### config.mk
export PLATFORM = asap7
export DESIGN_NAME = nexus_run_ctrl
export DESIGN_NICKNAME = d
export VERILOG_FILES = /design/src/rtl/nexus_run_ctrl.sv
export SDC_FILE = /design/constraint.sdc
export NUM_CORES = 1
export LEC_CHECK = 0
export BUFFER_PORTS_ARGS = -buffer_cell BUFx2_ASAP7_75t_R
export CAP_MARGIN = 25
export CELL_PAD_IN_SITES_DETAIL_PLACEMENT = 1
export CELL_PAD_IN_SITES_GLOBAL_PLACEMENT = 2
export CORE_ASPECT_RATIO = 2
export CORE_UTILIZATION = 32
export CORNER = WC
export CTS_BUF_LIST = BUFx16f_ASAP7_75t_R
export DETAILED_ROUTE_END_ITERATION = 10
export PLACE_DENSITY_LB_ADDON = 0.1
export RECOVER_POWER = 100
export SETUP_SLACK_MARGIN = 40.0
export SYNTH_ARGS = -nofsm -noshare
export SYNTH_HDL_FRONTEND = slang
export SYNTH_SLANG_ARGS = --single-unit
### constraint.sdc
# times in ps, capacitances in fF
create_clock -name clk_i -period 720 [get_ports clk_i]
set_input_delay 144 -clock clk_i [delete_from_list [all_inputs] [get_ports clk_i]]
set_output_delay 144 -clock clk_i [all_outputs]
set_load 0.5 [all_outputs]
### src/rtl/nexus_run_ctrl.sv
// Run controller: forwards host config beats into the mesh while idle, runs the mesh
// for an exact number of active cycles, drains outbound traffic through a skid FIFO.
module nexus_run_ctrl #(
  parameter int unsigned STREAM_WIDTH  = 32,
  parameter int unsigned COUNTER_WIDTH = 32,
  parameter int unsigned FIFO_DEPTH    = 4,
  parameter int unsigned DRAIN_CYCLES  = 16
) (
  input  logic                     clk_i,
  input  logic                     rst_i,
  input  logic                     start_i,
  input  logic [COUNTER_WIDTH-1:0] cycles_i,
  input  logic                     abort_i,
  output logic                     busy_o,
  output logic                     done_o,
  output logic [COUNTER_WIDTH-1:0] elapsed_o,
  output logic [COUNTER_WIDTH-1:0] stalls_o,
  input  logic [STREAM_WIDTH-1:0]  host_in_data_i,
  input  logic                     host_in_valid_i,
  output logic                     host_in_ready_o,
  output logic [STREAM_WIDTH-1:0]  mesh_in_data_o,
  output logic                     mesh_in_valid_o,
  input  logic                     mesh_in_ready_i,
  output logic                     mesh_active_o,
  input  logic [STREAM_WIDTH-1:0]  mesh_out_data_i,
  input  logic                     mesh_out_valid_i,
  output logic                     mesh_out_ready_o,
  output logic [STREAM_WIDTH-1:0]  host_out_data_o,
  output logic                     host_out_valid_o,
  input  logic                     host_out_ready_i
);

  localparam int unsigned PTR_W = $clog2(FIFO_DEPTH);
  localparam int unsigned CNT_W = PTR_W + 1;
  localparam int unsigned Q_W   = $clog2(DRAIN_CYCLES + 1);

  typedef enum logic [1:0] {S_IDLE, S_RUN, S_DRAIN, S_DONE} state_t;

  state_t                   state, state_nxt;
  logic [COUNTER_WIDTH-1:0] target, target_nxt;
  logic [COUNTER_WIDTH-1:0] elapsed, elapsed_nxt;
  logic [COUNTER_WIDTH-1:0] stalls, stalls_nxt;
  logic [Q_W-1:0]           quiet, quiet_nxt;
  logic                     active, active_nxt;
  logic                     busy, done;

  logic [STREAM_WIDTH-1:0]  mem [FIFO_DEPTH];
  logic [PTR_W-1:0]         wr_ptr, rd_ptr;
  logic [CNT_W-1:0]         count, count_nxt;
  logic                     full, empty, push, pop, room;

  // Outbound skid FIFO flags and occupancy after this cycle's traffic
  always_comb begin
    full      = (count == CNT_W'(FIFO_DEPTH));
    empty     = (count == '0);
    push      = mesh_out_valid_i && !full;
    pop       = !empty && host_out_ready_i;
    count_nxt = count + CNT_W'(push) - CNT_W'(pop);
    room      = (count_nxt <= CNT_W'(FIFO_DEPTH - 2));
  end

  always_ff @(posedge clk_i or negedge rst_i) begin
    if (!rst_i) begin
      wr_ptr <= '0;
      rd_ptr <= '0;
      count  <= '0;
    end else begin
      if (push) wr_ptr <= wr_ptr + PTR_W'(1);
      if (pop)  rd_ptr <= rd_ptr + PTR_W'(1);
      count <= count_nxt;
    end
  end

  always_ff @(posedge clk_i) begin
    if (push) mem[wr_ptr] <= mesh_out_data_i;
  end

  // Next-state and counter updates; active only asserts while the FIFO keeps a 2-entry margin
  always_comb begin
    state_nxt   = state;
    target_nxt  = target;
    elapsed_nxt = elapsed;
    stalls_nxt  = stalls;
    quiet_nxt   = quiet;
    active_nxt  = 1'b0;
    case (state)
      S_IDLE: begin
        if (start_i) begin
          target_nxt  = cycles_i;
          elapsed_nxt = '0;
          stalls_nxt  = '0;
          quiet_nxt   = '0;
          if (cycles_i == '0) begin
            state_nxt = S_DONE;
          end else begin
            state_nxt  = S_RUN;
            active_nxt = room;
          end
        end
      end
      S_RUN: begin
        if (active) begin
          elapsed_nxt = elapsed + COUNTER_WIDTH'(1);
        end else if (stalls != {COUNTER_WIDTH{1'b1}}) begin
          stalls_nxt = stalls + COUNTER_WIDTH'(1);
        end
        if (abort_i || (active && (elapsed_nxt == target))) begin
          state_nxt = S_DRAIN;
          quiet_nxt = '0;
        end else begin
          active_nxt = room;
        end
      end
      S_DRAIN: begin
        quiet_nxt = mesh_out_valid_i ? '0 : quiet + Q_W'(1);
        if (quiet_nxt == Q_W'(DRAIN_CYCLES)) state_nxt = S_DONE;
      end
      S_DONE: begin
        state_nxt = S_IDLE;
      end
      default: begin
        state_nxt = S_IDLE;
      end
    endcase
  end

  always_ff @(posedge clk_i or negedge rst_i) begin
    if (!rst_i) begin
      state   <= S_IDLE;
      target  <= '0;
      elapsed <= '0;
      stalls  <= '0;
      quiet   <= '0;
      active  <= 1'b0;
      busy    <= 1'b0;
      done    <= 1'b0;
    end else begin
      state   <= state_nxt;
      target  <= target_nxt;
      elapsed <= elapsed_nxt;
      stalls  <= stalls_nxt;
      quiet   <= quiet_nxt;
      active  <= active_nxt;
      busy    <= (state_nxt != S_IDLE);
      done    <= (state_nxt == S_DONE);
    end
  end

  // Config stream is a straight pass-through only while idle
  always_comb begin
    mesh_in_data_o  = host_in_data_i;
    mesh_in_valid_o = (state == S_IDLE) && host_in_valid_i;
    host_in_ready_o = (state == S_IDLE) && mesh_in_ready_i;
  end

  assign busy_o           = busy;
  assign done_o           = done;
  assign elapsed_o        = elapsed;
  assign stalls_o         = stalls;
  assign mesh_active_o    = active;
  assign mesh_out_ready_o = !full;
  assign host_out_valid_o = !empty;
  assign host_out_data_o  = mem[rd_ptr];

endmodule
# ---- Word-level counts from Yosys, hierarchy flattened
# Memories as Yosys holds them, arrays and structs flattened.
# Index checks and enable logic that the tools add are counted.
dict set report classes {
  add_sub_neg 7
  n_mul 0
  n_div 0
  magnitude_cmp 1
  eq_ne 12
  n_shift 0
  mux 22
  n_bitwise 0
  reduce_logical 18
}
# cell count
set op_table {}
lappend op_table {{2-to-1 mux 32 bit} 5}
lappend op_table {{one-hot mux 32 bit (2 select lines)} 2}
lappend op_table {{adder 32 x 1 -> 32 bit, second input constant} 2}
lappend op_table {{equality test 32 bit} 1}
lappend op_table {{logical NOT 32 bit} 1}
lappend op_table {{inequality test 32 bit, second input constant} 1}
lappend op_table {{2-to-1 mux 5 bit} 3}
lappend op_table {{one-hot mux 5 bit (3 select lines)} 1}
lappend op_table {{2-to-1 mux 2 bit} 4}
lappend op_table {{inequality test 2 bit, second input constant} 4}
lappend op_table {{one-hot mux 2 bit (4 select lines)} 1}
lappend op_table {{equality test 2 bit, second input constant} 3}
lappend op_table {{adder 5 x 1 -> 5 bit, second input constant} 1}
lappend op_table {{equality test 5 bit, second input constant} 1}
lappend op_table {{logical AND 1 bit} 5}
lappend op_table {{2-to-1 mux 1 bit} 5}
lappend op_table {{adder 2 x 1 -> 2 bit, second input constant} 2}
lappend op_table {{AND reduction 2 bit} 2}
lappend op_table {{AND reduction 4 bit} 1}
lappend op_table {{nonzero test 2 bit} 2}
lappend op_table {{adder 3 x 1 -> 3 bit} 1}
lappend op_table {{equality test 3 bit, second input constant} 1}
lappend op_table {{<= comparator 3 x 2 -> 1 bit, second input constant} 1}
lappend op_table {{logical NOT 3 bit} 1}
lappend op_table {{other kinds (8)} 9}
dict set report word_totals {
  ff_bits 113
  latch_bits 0
  ram_bits 128
  mem_bits_ro 0
  inputBits 104
  out_inout_bits 135
  wordCells 72
  mem_count 1
}
# memory depth width rd rd_ports_with_merged_regs wr line
set mem_list {}
lappend mem_list {mem 4 32 1 0 1 47} ;# logic [STREAM_WIDTH-1:0] mem [FIFO_DEPTH];

# ---- Depth between registers and ports, before layout
# Gate-level depths: netlist (run 1).
dict set report logic_depth {
  ltp_word 9
  ltp_mapped 12
  depth_no_buf 9
}

# ---- Least setup slack after synthesis (run 1)
# OpenSTA, ideal clock, no wires.
dict set report synth_timing {
  path_type {flip-flop to flip-flop}
  start {reg active (netlist: mesh_active_o)}
  end {reg busy (netlist: busy_o)}
  setup_time_ps 33.9
  arrival_time_ps 705.7
  required_ps 686.1
  path_slack_ps -19.6
  path_stages_with_launch 13
  n_path_buf 3
  period_less_slack_ps 739.6
  path_cell_list {DFFASRHQNx1 > OR5x1 > BUFx6f > OR4x2 > BUFx6f > OR4x2 > XNOR2x2 > AND4x1 > AND5x1 > AO31x2 > AO21x2 > BUFx6f > OR2x2}
}
dict set report synth_via {
  elab_chain_len 8
}
# item line
set synth_rtl {}
lappend synth_rtl {{start, declared} 44} ;# logic active, active_nxt;
lappend synth_rtl {{start signal, assigned} 143} ;# active <= active_nxt;
lappend synth_rtl {{2-to-1 mux 32 bit} 102} ;# if (active) begin
lappend synth_rtl {{2-to-1 mux 32 bit} 86} ;# case (state)
lappend synth_rtl {{equality test 32 bit} 107} ;# if (abort_i || (active && (elapsed_nxt == target))) begin
lappend synth_rtl {{logical AND 1 bit *} 107}
lappend synth_rtl {{logical OR 1 bit *} 107}
lappend synth_rtl {{2-to-1 mux 2 bit *} 107}
lappend synth_rtl {{one-hot mux 2 bit (4 select lines) *} 86}
lappend synth_rtl {{net state_nxt[1]} 39} ;# state_t state, state_nxt;
lappend synth_rtl {{nonzero test 2 bit *} 144} ;# busy <= (state_nxt != S_IDLE);
lappend synth_rtl {{end signal, assigned} 144}
lappend synth_rtl {{end, declared} 45} ;# logic busy, done;
# The timed path passes the listed nets; every way through them passes the cells marked *. The select of a mux whose other input is x is not followed.
# A chain may end at the register's enable or synchronous reset.

# ---- Worst setup path in the final report (run 1)
dict set report layout_timing {
  start {reg elapsed[0] (netlist: elapsed_o[0])}
  end {reg busy (netlist: busy_o)}
}
dict set report layout_via {
  elab_chain_len 9
}
# item line
set layout_rtl {}
lappend layout_rtl {{start, declared} 41} ;# logic [COUNTER_WIDTH-1:0] elapsed, elapsed_nxt;
lappend layout_rtl {{start signal, assigned} 140} ;# elapsed <= elapsed_nxt;
lappend layout_rtl {{adder 32 x 1 -> 32 bit} 103} ;# elapsed_nxt = elapsed + COUNTER_WIDTH'(1);
lappend layout_rtl {{2-to-1 mux 32 bit *} 102}
lappend layout_rtl {{2-to-1 mux 32 bit *} 86}
lappend layout_rtl {{equality test 32 bit *} 107}
lappend layout_rtl {{logical AND 1 bit *} 107}
lappend layout_rtl {{logical OR 1 bit *} 107}
lappend layout_rtl {{2-to-1 mux 2 bit *} 107}
lappend layout_rtl {{one-hot mux 2 bit (4 select lines) *} 86}
lappend layout_rtl {{nonzero test 2 bit *} 144}
# Mark *: on every way between the ends. The rest lies on a longest branch, timed or not. The select of a mux whose other input is x is not followed.

==> impl_metrics.env, run 1 <==
export IMPL_p_per_area_nw_per_um2=7200
export IMPL_cts_root_buf="BUFx16f"
export IMPL_drive_gt1_share_pct=26.8
export IMPL_grt_pass1_vias=12800
export IMPL_synthTopCellsByCount="291 x AO21x1, 198 x NOR2x1, 154 x INVx1"
export IMPL_dieArea_um2=689
export IMPL_port_buffers=174
export IMPL_r2r_slack_ps=30
export IMPL_status="complete, but fails checks"
export IMPL_grt_pass1_wl_um=6930
export IMPL_critPathMostFrequentCell="BUFx2"
export IMPL_vias_per_cell=6.70
export IMPL_max_stage_delay_ps=97
export IMPL_hpwl_um=3170
export IMPL_yosysSeqAreaShare_pct=43.0
export IMPL_synth_cell_types=39
export IMPL_m4_length_um=280
export IMPL_m2_length_um=2040
export IMPL_cts_buffers=15
export IMPL_grt_max_degree=65
export IMPL_synth_area_um2=186
export IMPL_min_from="cycles_i[11]"
export IMPL_ys_ff_latch=241
export IMPL_row_count=126
export IMPL_regToRegStartpoint="elapsed_o[0]"
export IMPL_clkLatencyLatePin_ps=97
export IMPL_drv_cap=0
export IMPL_drc=0
export IMPL_m3_length_um=2080
export IMPL_avgRoutedWirePerCell_um=2.33
export IMPL_finalMaxSlewViolations=311
export IMPL_synth_area_top_cells="DFFASRHQNx1 23%, DFFHQNx1 20%, AO21x1 14%"
export IMPL_rr_endpoint="busy_o"
export IMPL_grt_overflow=0
export IMPL_htreeDepth=1
export IMPL_fin_util_pct=36.6
export IMPL_irDropWorstVdd_mv=2.18
export IMPL_routabilityCongestion=0.535
export IMPL_yosysMostFrequentCell="AO21x1"
export IMPL_cp_arrival_ps=752
export IMPL_setup_viol=0
export IMPL_critPathKind="flop to flop"
export IMPL_hold_violations=0
export IMPL_track_usage_pct=7.78
export IMPL_drt_iter0_drc=230
export IMPL_cts_tree="done"
export IMPL_cp_buffers_inverters=2
export IMPL_yosys_most_used_dff="DFFHQNx1"
export IMPL_fin_setup_tns_ps=0
export IMPL_tightest_slew_ps=485
export IMPL_reg2regPathDepth=11
export IMPL_min_period_ps=690
export IMPL_min_delay_path_depth=2
export IMPL_end_kind="flop"
export IMPL_die_h_um=36.1
export IMPL_nets=1782
export IMPL_crit_slowest_cell="OR5x1"
export IMPL_start_util_pct=32.2
export IMPL_violations="slew limit"
export IMPL_wirelength_um=4510
export IMPL_vias=13000
export IMPL_required_ps=782
export IMPL_hold_path_end="target[11]"
export IMPL_timing_final_crit_share_pct=95.8
export IMPL_syn_inst=1439
export IMPL_cts_max_path_buffers=3
export IMPL_synth_avg_cell_area_um2=0.130
export IMPL_async_reset_ff_share_pct=46.9
export IMPL_detail_route_antenna_nets=0
export IMPL_start_kind="flop"
export IMPL_rsz0062_at_grt="true"
export IMPL_synth_top_cell_area_share_pct=23.0
export IMPL_clk_pin_slew_ps=24
export IMPL_cts_num_sinks=241
export IMPL_io_pins=239
export IMPL_fp_dieW_um=19.1
export IMPL_ctsHoldBuffers=0
export IMPL_fmax_mhz=1450
export IMPL_yosysTopAreaCell="DFFASRHQNx1"
export IMPL_drtPass1Iterations=4
export IMPL_cpLargestDelayFamily="simple AND/OR/NAND/NOR gates"
export IMPL_antenna_cells=0
export IMPL_cp_max_fo=5
export IMPL_skew_ps=8.54
export IMPL_min_path_type="input pin to flop"
export IMPL_coreArea_um2=579
export IMPL_path_cells="OR5x1, OR4x2, BUFx2, BUFx2, OR2x4, OR3x1, OAI21x1, AND5x1, AO31x2, AO21x2, OR2x2"
export IMPL_power_leakage_nw=2260
export IMPL_yosysWarnings=1
export IMPL_slew_headroom_pct=-51.6
export IMPL_syn_to_final_growth_pct=13.7
[worst max-delay path by stage]
stage,startpoint,endpoint,slack (ps),cells after the start
finish,elapsed_o[0],busy_o,30,11
global route,elapsed_o[0],busy_o,13,11
detailed placement,elapsed_o[0],busy_o,16,10
floorplan,elapsed_o[3],busy_o,0.8,12
global placement,elapsed_o[0],busy_o,24,10
CTS,elapsed_o[3],busy_o,34,10
[logic make-up (layout without fill, tap and decap cells)]
kind of cell / Yosys count / after routing / synth area share, %
other: 1 / 113 / 0.0235
DFF: 241 / 241 / 43.0
and+or+nand+nor: 413 / 413 / 20.1
buffers and inverters: 283 / 418 / 8.78
xor gates and xnor gates: 56 / 56 / 4.82
AOI/OAI and AO/OA: 445 / 445 / 23.2
[cells in the final DEF (no fill, tap or decap), drive strengths merged, types with 44 or more instances in the layout]
cell type / n
NOR2: 198
OAI21: 48
DFFHQN: 128
TIEHI: 113
INV: 164
AO21: 293
DFFASRHQN: 113
NAND2: 49
OR3: 44
BUF: 254
XNOR2: 49
[power by group]
| group | internal (mW) | leakage (nW) | switching (mW) |
|---|---|---|---|
| registers | 0.482 | 615 | 0.0969 |
| logic | 0.381 | 1530 | 0.334 |
| clock network | 0.116 | 115 | 0.113 |
[area by class of cell]
type	count	area (µm²)
Sequential cell	241	80.2
Multi-Input combinational cell	914	89.7
Clock inverter	10	0.671
Fill cell	3484	367
Clock buffer	15	4.81
Inverter	154	6.75
Tie cell	113	4.94
Timing Repair Buffer	239	17.5
Tap cell	252	7.35
[flip-flops by register name (all words and copies together) (netlist names)]
signal         flops
busy_o             1
count              3
done_o             1
elapsed_o         32
mem              128
mesh_active_o      1
quiet              5
rd_ptr             2
stalls_o          32
state              2
target            32
wr_ptr             2
[repair_timing]
action | 4_1_cts | 5_1_grt
resized for setup | 4 | 2
pin swaps | 11 | 4
setup buffers | 7 | 4
setup endpoints to repair | 35 | 9
[routing by layer]
metal  vias up  share of wire (%)  track usage, %
M1        5102                  -               -
M2        7292                 45            19.3
M3         467                 46            15.4
M4          98                6.2            1.73
M5          22                2.2            1.42
M6           0               0.13           0.174
M7           -                  0               0
[worst reg2reg max path: cells and delay by family, from the launching register on]
kind | cells | stage delay [ps]
buffers and inverters | 2 | 78
AO/OA/AOI/OAI | 3 | 107
flip-flops | 1 | 94
AND/OR/NAND/NOR | 6 | 377
[through the flow]
step                      setup slack, ps  area [µm²]  std cells  hold slack [ps]  total power [mW]
after floorplan                     0.789         191       1551             82.9              1.17
after global placement               24.1         206       1902             85.3              1.30
after detailed placement             16.4         206       1902             87.9              1.31
after CTS                            34.2         212       1934             65.3              1.54
after global routing                 13.2         212       1938             72.9              1.60
final                                30.2         212       1938             78.4              1.53
Power figures use the tool's default switching activity.
==> inputs of run 2 (changes only) <==
clock period = 700 ps   (was 720 ps; I/O delays follow)
==> run 2 against run 1 <==
- hold slack got worse by 4.9 ps
- clock-buffer cell count grew 2
- setup slack lost 10 ps
- flip-flop and latch count unchanged
- non-clock buffer count grew 8
- die area unchanged
- largest power group unchanged
- the run still ends with slew limit unresolved
- global-route usage is essentially flat
==> impl_metrics.env, run 2 (synthesized netlist as in run 1, its figures left out) <==
export IMPL_start_kind="flop"
export IMPL_cts_buffers=15
export IMPL_cts_max_path_buffers=3
export IMPL_track_usage_pct=7.81
export IMPL_htreeDepth=1
export IMPL_min_period_ps=680
export IMPL_drtPass1Iterations=4
export IMPL_min_path_type="input pin to flop"
export IMPL_grt_pass1_wl_um=6940
export IMPL_cts_root_buf="BUFx16f"
export IMPL_min_delay_path_depth=2
export IMPL_port_buffers=174
export IMPL_vias=13100
export IMPL_end_kind="flop"
export IMPL_hpwl_um=3210
export IMPL_dieArea_um2=689
export IMPL_nets=1790
export IMPL_ctsHoldBuffers=0
export IMPL_p_per_area_nw_per_um2=7450
export IMPL_largest_register="mem"
export IMPL_avgRoutedWirePerCell_um=2.32
export IMPL_fp_dieW_um=19.1
export IMPL_power_frac_comb_pct=46.4
export IMPL_tightest_slew_ps=552
export IMPL_wirelength_um=4530
export IMPL_start_util_pct=32.2
export IMPL_mostFrequentLayoutCells="291 x AO21x1, 241 x BUFx2, 198 x NOR2x1"
export IMPL_grt_pass1_vias=12800
export IMPL_critPathKind="flop to flop"
export IMPL_grt_max_degree=77
export IMPL_antenna_cells=0
export IMPL_swShare_pct=35.6
export IMPL_holdWs_ps=73.4
export IMPL_drv_cap=0
export IMPL_coreArea_um2=579
export IMPL_power_internal_mw=1.02
export IMPL_setup_viol=0
export IMPL_syn_to_final_growth_pct=14.4
export IMPL_detail_route_antenna_nets=0
export IMPL_cp_max_fo=7
export IMPL_skew_ps=11.3
export IMPL_power_leakage_nw=2300
export IMPL_timing_final_crit_share_pct=97.1
export IMPL_cts_tree="done"
export IMPL_drive_gt1_share_pct=27.2
export IMPL_seqPwrFrac_pct=37.6
export IMPL_routabilityCongestion=0.541
export IMPL_clkLatencyLatePin_ps=100
export IMPL_final_common_cell="AO21x1"
export IMPL_cts_num_sinks=241
export IMPL_required_ps=764
export IMPL_drc=0
export IMPL_violations="slew limit"
export IMPL_switchingPower_mw=0.565
export IMPL_irDropWorstVdd_mv=2.41
export IMPL_clk_pin_slew_ps=26
export IMPL_status="complete, but fails checks"
export IMPL_io_pins=239
export IMPL_die_h_um=36.1
export IMPL_reg2regPathDepth=10
export IMPL_fin_setup_tns_ps=0
export IMPL_slew_headroom_pct=-72.6
export IMPL_row_count=126
export IMPL_largest_reg_flops=128
export IMPL_nFillCells=3491
export IMPL_clkPwrFrac_pct=16.0
export IMPL_fmax_mhz=1470
export IMPL_vias_per_cell=6.75
export IMPL_grt_overflow=0
export IMPL_drt_iter0_drc=263
export IMPL_rsz0062_at_grt="true"
export IMPL_cp_arrival_ps=744
export IMPL_finalMaxSlewViolations=187
export IMPL_hold_violations=0
run 2: final timing paths:
path	start	end	slack, ps
hold / removal	cycles_i[6]	target[6]	73
max in group asynchronous	rst_i	elapsed_o[19]	194
setup reg to reg	elapsed_o[0]	busy_o	20
min in group asynchronous	rst_i	stalls_o[20]	179
setup / recovery	elapsed_o[0]	busy_o	20
hold reg to reg	stalls_o[7]	stalls_o[7]	88
run 2: critical path, stage by stage, from the launching register on:
cell and delay, ps:
DFFASRHQNx1 93, OR5x1 96, OR4x2 88, BUFx2 42, OR3x1 51, XNOR2x2 46, AND5x1 52, AND5x1 58
AO31x2 45, AO21x2 40, OR2x2 31
run 2: power by group through the flow:
| stage | sequential (mW) | clock [mW] | combinational (mW) |
|---|---|---|---|
| after floorplan | 0.590 | 0 | 0.618 |
| after global placement | 0.603 | 0 | 0.737 |
| after detailed placement | 0.606 | 0 | 0.746 |
| after CTS | 0.598 | 0.262 | 0.749 |
| after global routing | 0.606 | 0.271 | 0.785 |
| final | 0.597 | 0.255 | 0.737 |
run 2: per-layer routing:
| metal | global-route usage (%) | vias to the layer above | wire [µm] |
|---|---|---|---|
| M1 | - | 5119 | - |
| M2 | 19.0 | 7444 | 2010 |
| M3 | 15.6 | 468 | 2130 |
| M4 | 1.71 | 95 | 280 |
| M5 | 1.59 | 22 | 104 |
| M6 | 0.110 | 0 | 3 |
| M7 | 0 | - | 0 |
run 2: area by class of cell:
type                            instances  area (µm²)  share of cell area [%]
Tap cell                              252        7.35                    3.44
Tie cell                              113        4.94                    2.32
Inverter                              154        6.75                    3.16
Clock buffer                           17        5.45                    2.56
Timing Repair Buffer                  247        18.3                    8.56
Multi-Input combinational cell        914        89.7                    42.0
Sequential cell                       241        80.2                    37.6
Clock inverter                          9       0.729                   0.342
run 2: what timing repair did:
item	in CTS	in global routing
endpoints found under the hold margin	0	0
resized for setup	4	1
pin swaps	10	7
setup buffers	5	2
cloned	0	0
endpoints found under the setup margin	9	31
run 2: per-stage QoR:
stage               cell area [µm²]  utilization (%)  total power, mW  std cells  setup slack [ps]
floorplan                       191                -             1.21       1551             -19.2
global placement                207             35.8             1.34       1914              11.5
detailed placement              207             35.8             1.35       1914              7.24
CTS                             214             37.0             1.61       1945              16.1
global route                    213             36.9             1.66       1947              5.19
finish                          213             36.9             1.59       1947              20.2
==> inputs of run 3 (changes only) <==
CAP_MARGIN = not set   (was 25)
clock period = 833 ps   (was 700 ps; I/O delays follow)
==> run 3 against run 2 <==
- the run still ends with slew limit unresolved
- via count decreased by 1.3%
- clock power fell by 23%
- sequential power is 16% lower
- critical path depth decreased by 1
- sequential share of layout area up 0.80 points
- routed wire length shrank 1.6%
- global-route usage is 0.13 points lower
- maximum frequency is 13% lower
- highest routed layer unchanged
- non-clock buffer count shrank 52
==> impl_metrics.env, run 3 (synthesized netlist as in run 1, its figures left out) <==
export IMPL_power_leakage_nw=2190
export IMPL_dp_cells=1869
export IMPL_avgRoutedWirePerCell_um=2.35
export IMPL_swShare_pct=35.7
export IMPL_final_cells=1893
export IMPL_holdWs_ps=88.0
export IMPL_drive_gt1_share_pct=24.5
export IMPL_cp_arrival_ps=846
export IMPL_power_internal_mw=0.844
export IMPL_track_usage_pct=7.68
export IMPL_drv_cap=0
export IMPL_required_ps=897
export IMPL_antenna_cells=0
export IMPL_fp_dieW_um=19.1
export IMPL_port_buffers=174
export IMPL_switchingPower_mw=0.470
export IMPL_drtPass1Iterations=4
export IMPL_die_h_um=36.1
export IMPL_coreArea_um2=579
export IMPL_grt_overflow=0
export IMPL_grt_pass1_wl_um=6840
export IMPL_vias=13000
export IMPL_min_path_type="flop to flop"
export IMPL_power_frac_comb_pct=46.9
export IMPL_cts_buffers=15
export IMPL_violations="slew limit"
export IMPL_cts_tree="done"
export IMPL_routabilityCongestion=0.548
export IMPL_post_cts_resized=0
export IMPL_seqPwrFrac_pct=38.2
export IMPL_setup_viol=0
export IMPL_cts_num_sinks=241
export IMPL_timing_final_crit_share_pct=93.8
export IMPL_start_util_pct=32.2
export IMPL_fin_setup_tns_ps=0
export IMPL_rsz0062_at_grt="false"
export IMPL_clkLatencyLatePin_ps=98
export IMPL_irDropWorstVdd_mv=1.80
export IMPL_io_pins=239
export IMPL_htreeDepth=1
export IMPL_finalMaxSlewViolations=298
export IMPL_grt_pass1_vias=12500
export IMPL_vias_per_cell=6.85
export IMPL_dp_slack_ps=72.2
export IMPL_mostFrequentLayoutCells="292 x AO21x1, 198 x NOR2x1, 193 x BUFx2"
export IMPL_final_common_cell="AO21x1"
export IMPL_nets=1738
export IMPL_end_kind="flop"
export IMPL_largest_reg_flops=128
export IMPL_row_count=126
export IMPL_grt_max_degree=74
export IMPL_drc=0
export IMPL_detail_route_antenna_nets=0
export IMPL_cts_setup_buffers=0
export IMPL_cts_root_buf="BUFx16f"
export IMPL_min_period_ps=782
export IMPL_clk_pin_slew_ps=27
export IMPL_status="complete, but fails checks"
export IMPL_tightest_slew_ps=517
export IMPL_ctsHoldBuffers=0
export IMPL_largest_register="mem"
export IMPL_p_per_area_nw_per_um2=6300
export IMPL_skew_ps=7.21
export IMPL_dieArea_um2=689
export IMPL_hpwl_um=3090
export IMPL_cp_max_fo=12
export IMPL_hold_violations=0
export IMPL_critPathKind="flop to flop"
export IMPL_start_kind="flop"
export IMPL_clkPwrFrac_pct=14.9
export IMPL_cts_max_path_buffers=3
export IMPL_wirelength_um=4460
export IMPL_drt_iter0_drc=271
export IMPL_slew_headroom_pct=-61.5
export IMPL_fmax_mhz=1280
export IMPL_syn_to_final_growth_pct=12.1
export IMPL_setup_slack_ps=51.3
run 3: cell types whose count changed in the layout (fill, tap and decap cells not counted), moves of 2 or more:
cell | previous run | this run
BUFx2 | 241 | 193
BUFx3 | 3 | 0
INVx1 | 154 | 157
BUFx16f | 17 | 15
BUFx6f | 3 | 1
INVx5 | 2 | 0
run 3: cell type report:
type,instances,area (µm²)
tie cells,113,4.94
well taps,252,7.35
inverters,154,6.74
repair buffers,195,14.3
flip-flops and latches,241,80.2
multi-input cells,914,89.8
fillers,3465,370
clock buffers,15,4.81
clock inverters,9,0.744
run 3: worst paths after layout:
| check | slack, ps | cells past startpoint | startpoint | endpoint |
|---|---|---|---|---|
| worst min register to register | 88 | 1 | stalls_o[7] | stalls_o[7] |
| worst max register to register | 51 | 9 | elapsed_o[3] | busy_o |
| worst max-delay path | 51 | 9 | elapsed_o[3] | busy_o |
| max in group asynchronous | 319 | 2 | rst_i | elapsed_o[20] |
| worst min-delay path | 88 | 1 | stalls_o[7] | stalls_o[7] |
| min in group asynchronous | 196 | 1 | rst_i | stalls_o[21] |
run 3: stage by stage:
stage               util (%)  instance area [µm²]  power [mW]
floorplan                  -                  191        1.02
global placement        35.2                  204        1.12
detailed placement      35.2                  204        1.13
CTS                     36.2                  209        1.33
global route            36.1                  209        1.38
finish                  36.1                  209        1.32
run 3: power groups by stage:
| stage | clock network (mW) | registers [mW] | logic, mW |
|---|---|---|---|
| 2_1_floorplan | 0 | 0.496 | 0.520 |
| 3_3_place_gp | 0 | 0.508 | 0.613 |
| 3_5_place_dp | 0 | 0.510 | 0.621 |
| 4_1_cts | 0.202 | 0.504 | 0.623 |
| 5_1_grt | 0.210 | 0.510 | 0.659 |
| 6_report | 0.196 | 0.502 | 0.618 |
run 3: metal layers:
metal	up-vias	wire, µm	GRT usage (%)
M7	-	0	0
M4	103	309	2.01
M6	0	3	0.101
M5	14	94	1.51
M1	5013	-	-
M2	7354	1950	18.6
M3	488	2100	15.3
run 3: critical path, cell delays in order, from the launching register on:
cell	delay, ps
DFFASRHQNx1	120
OR5x1	100
OR4x1	116
OR3x1	110
OR3x1	68
XNOR2x2	46
AND5x1	61
AO31x2	49
AO21x2	45
OR2x2	31
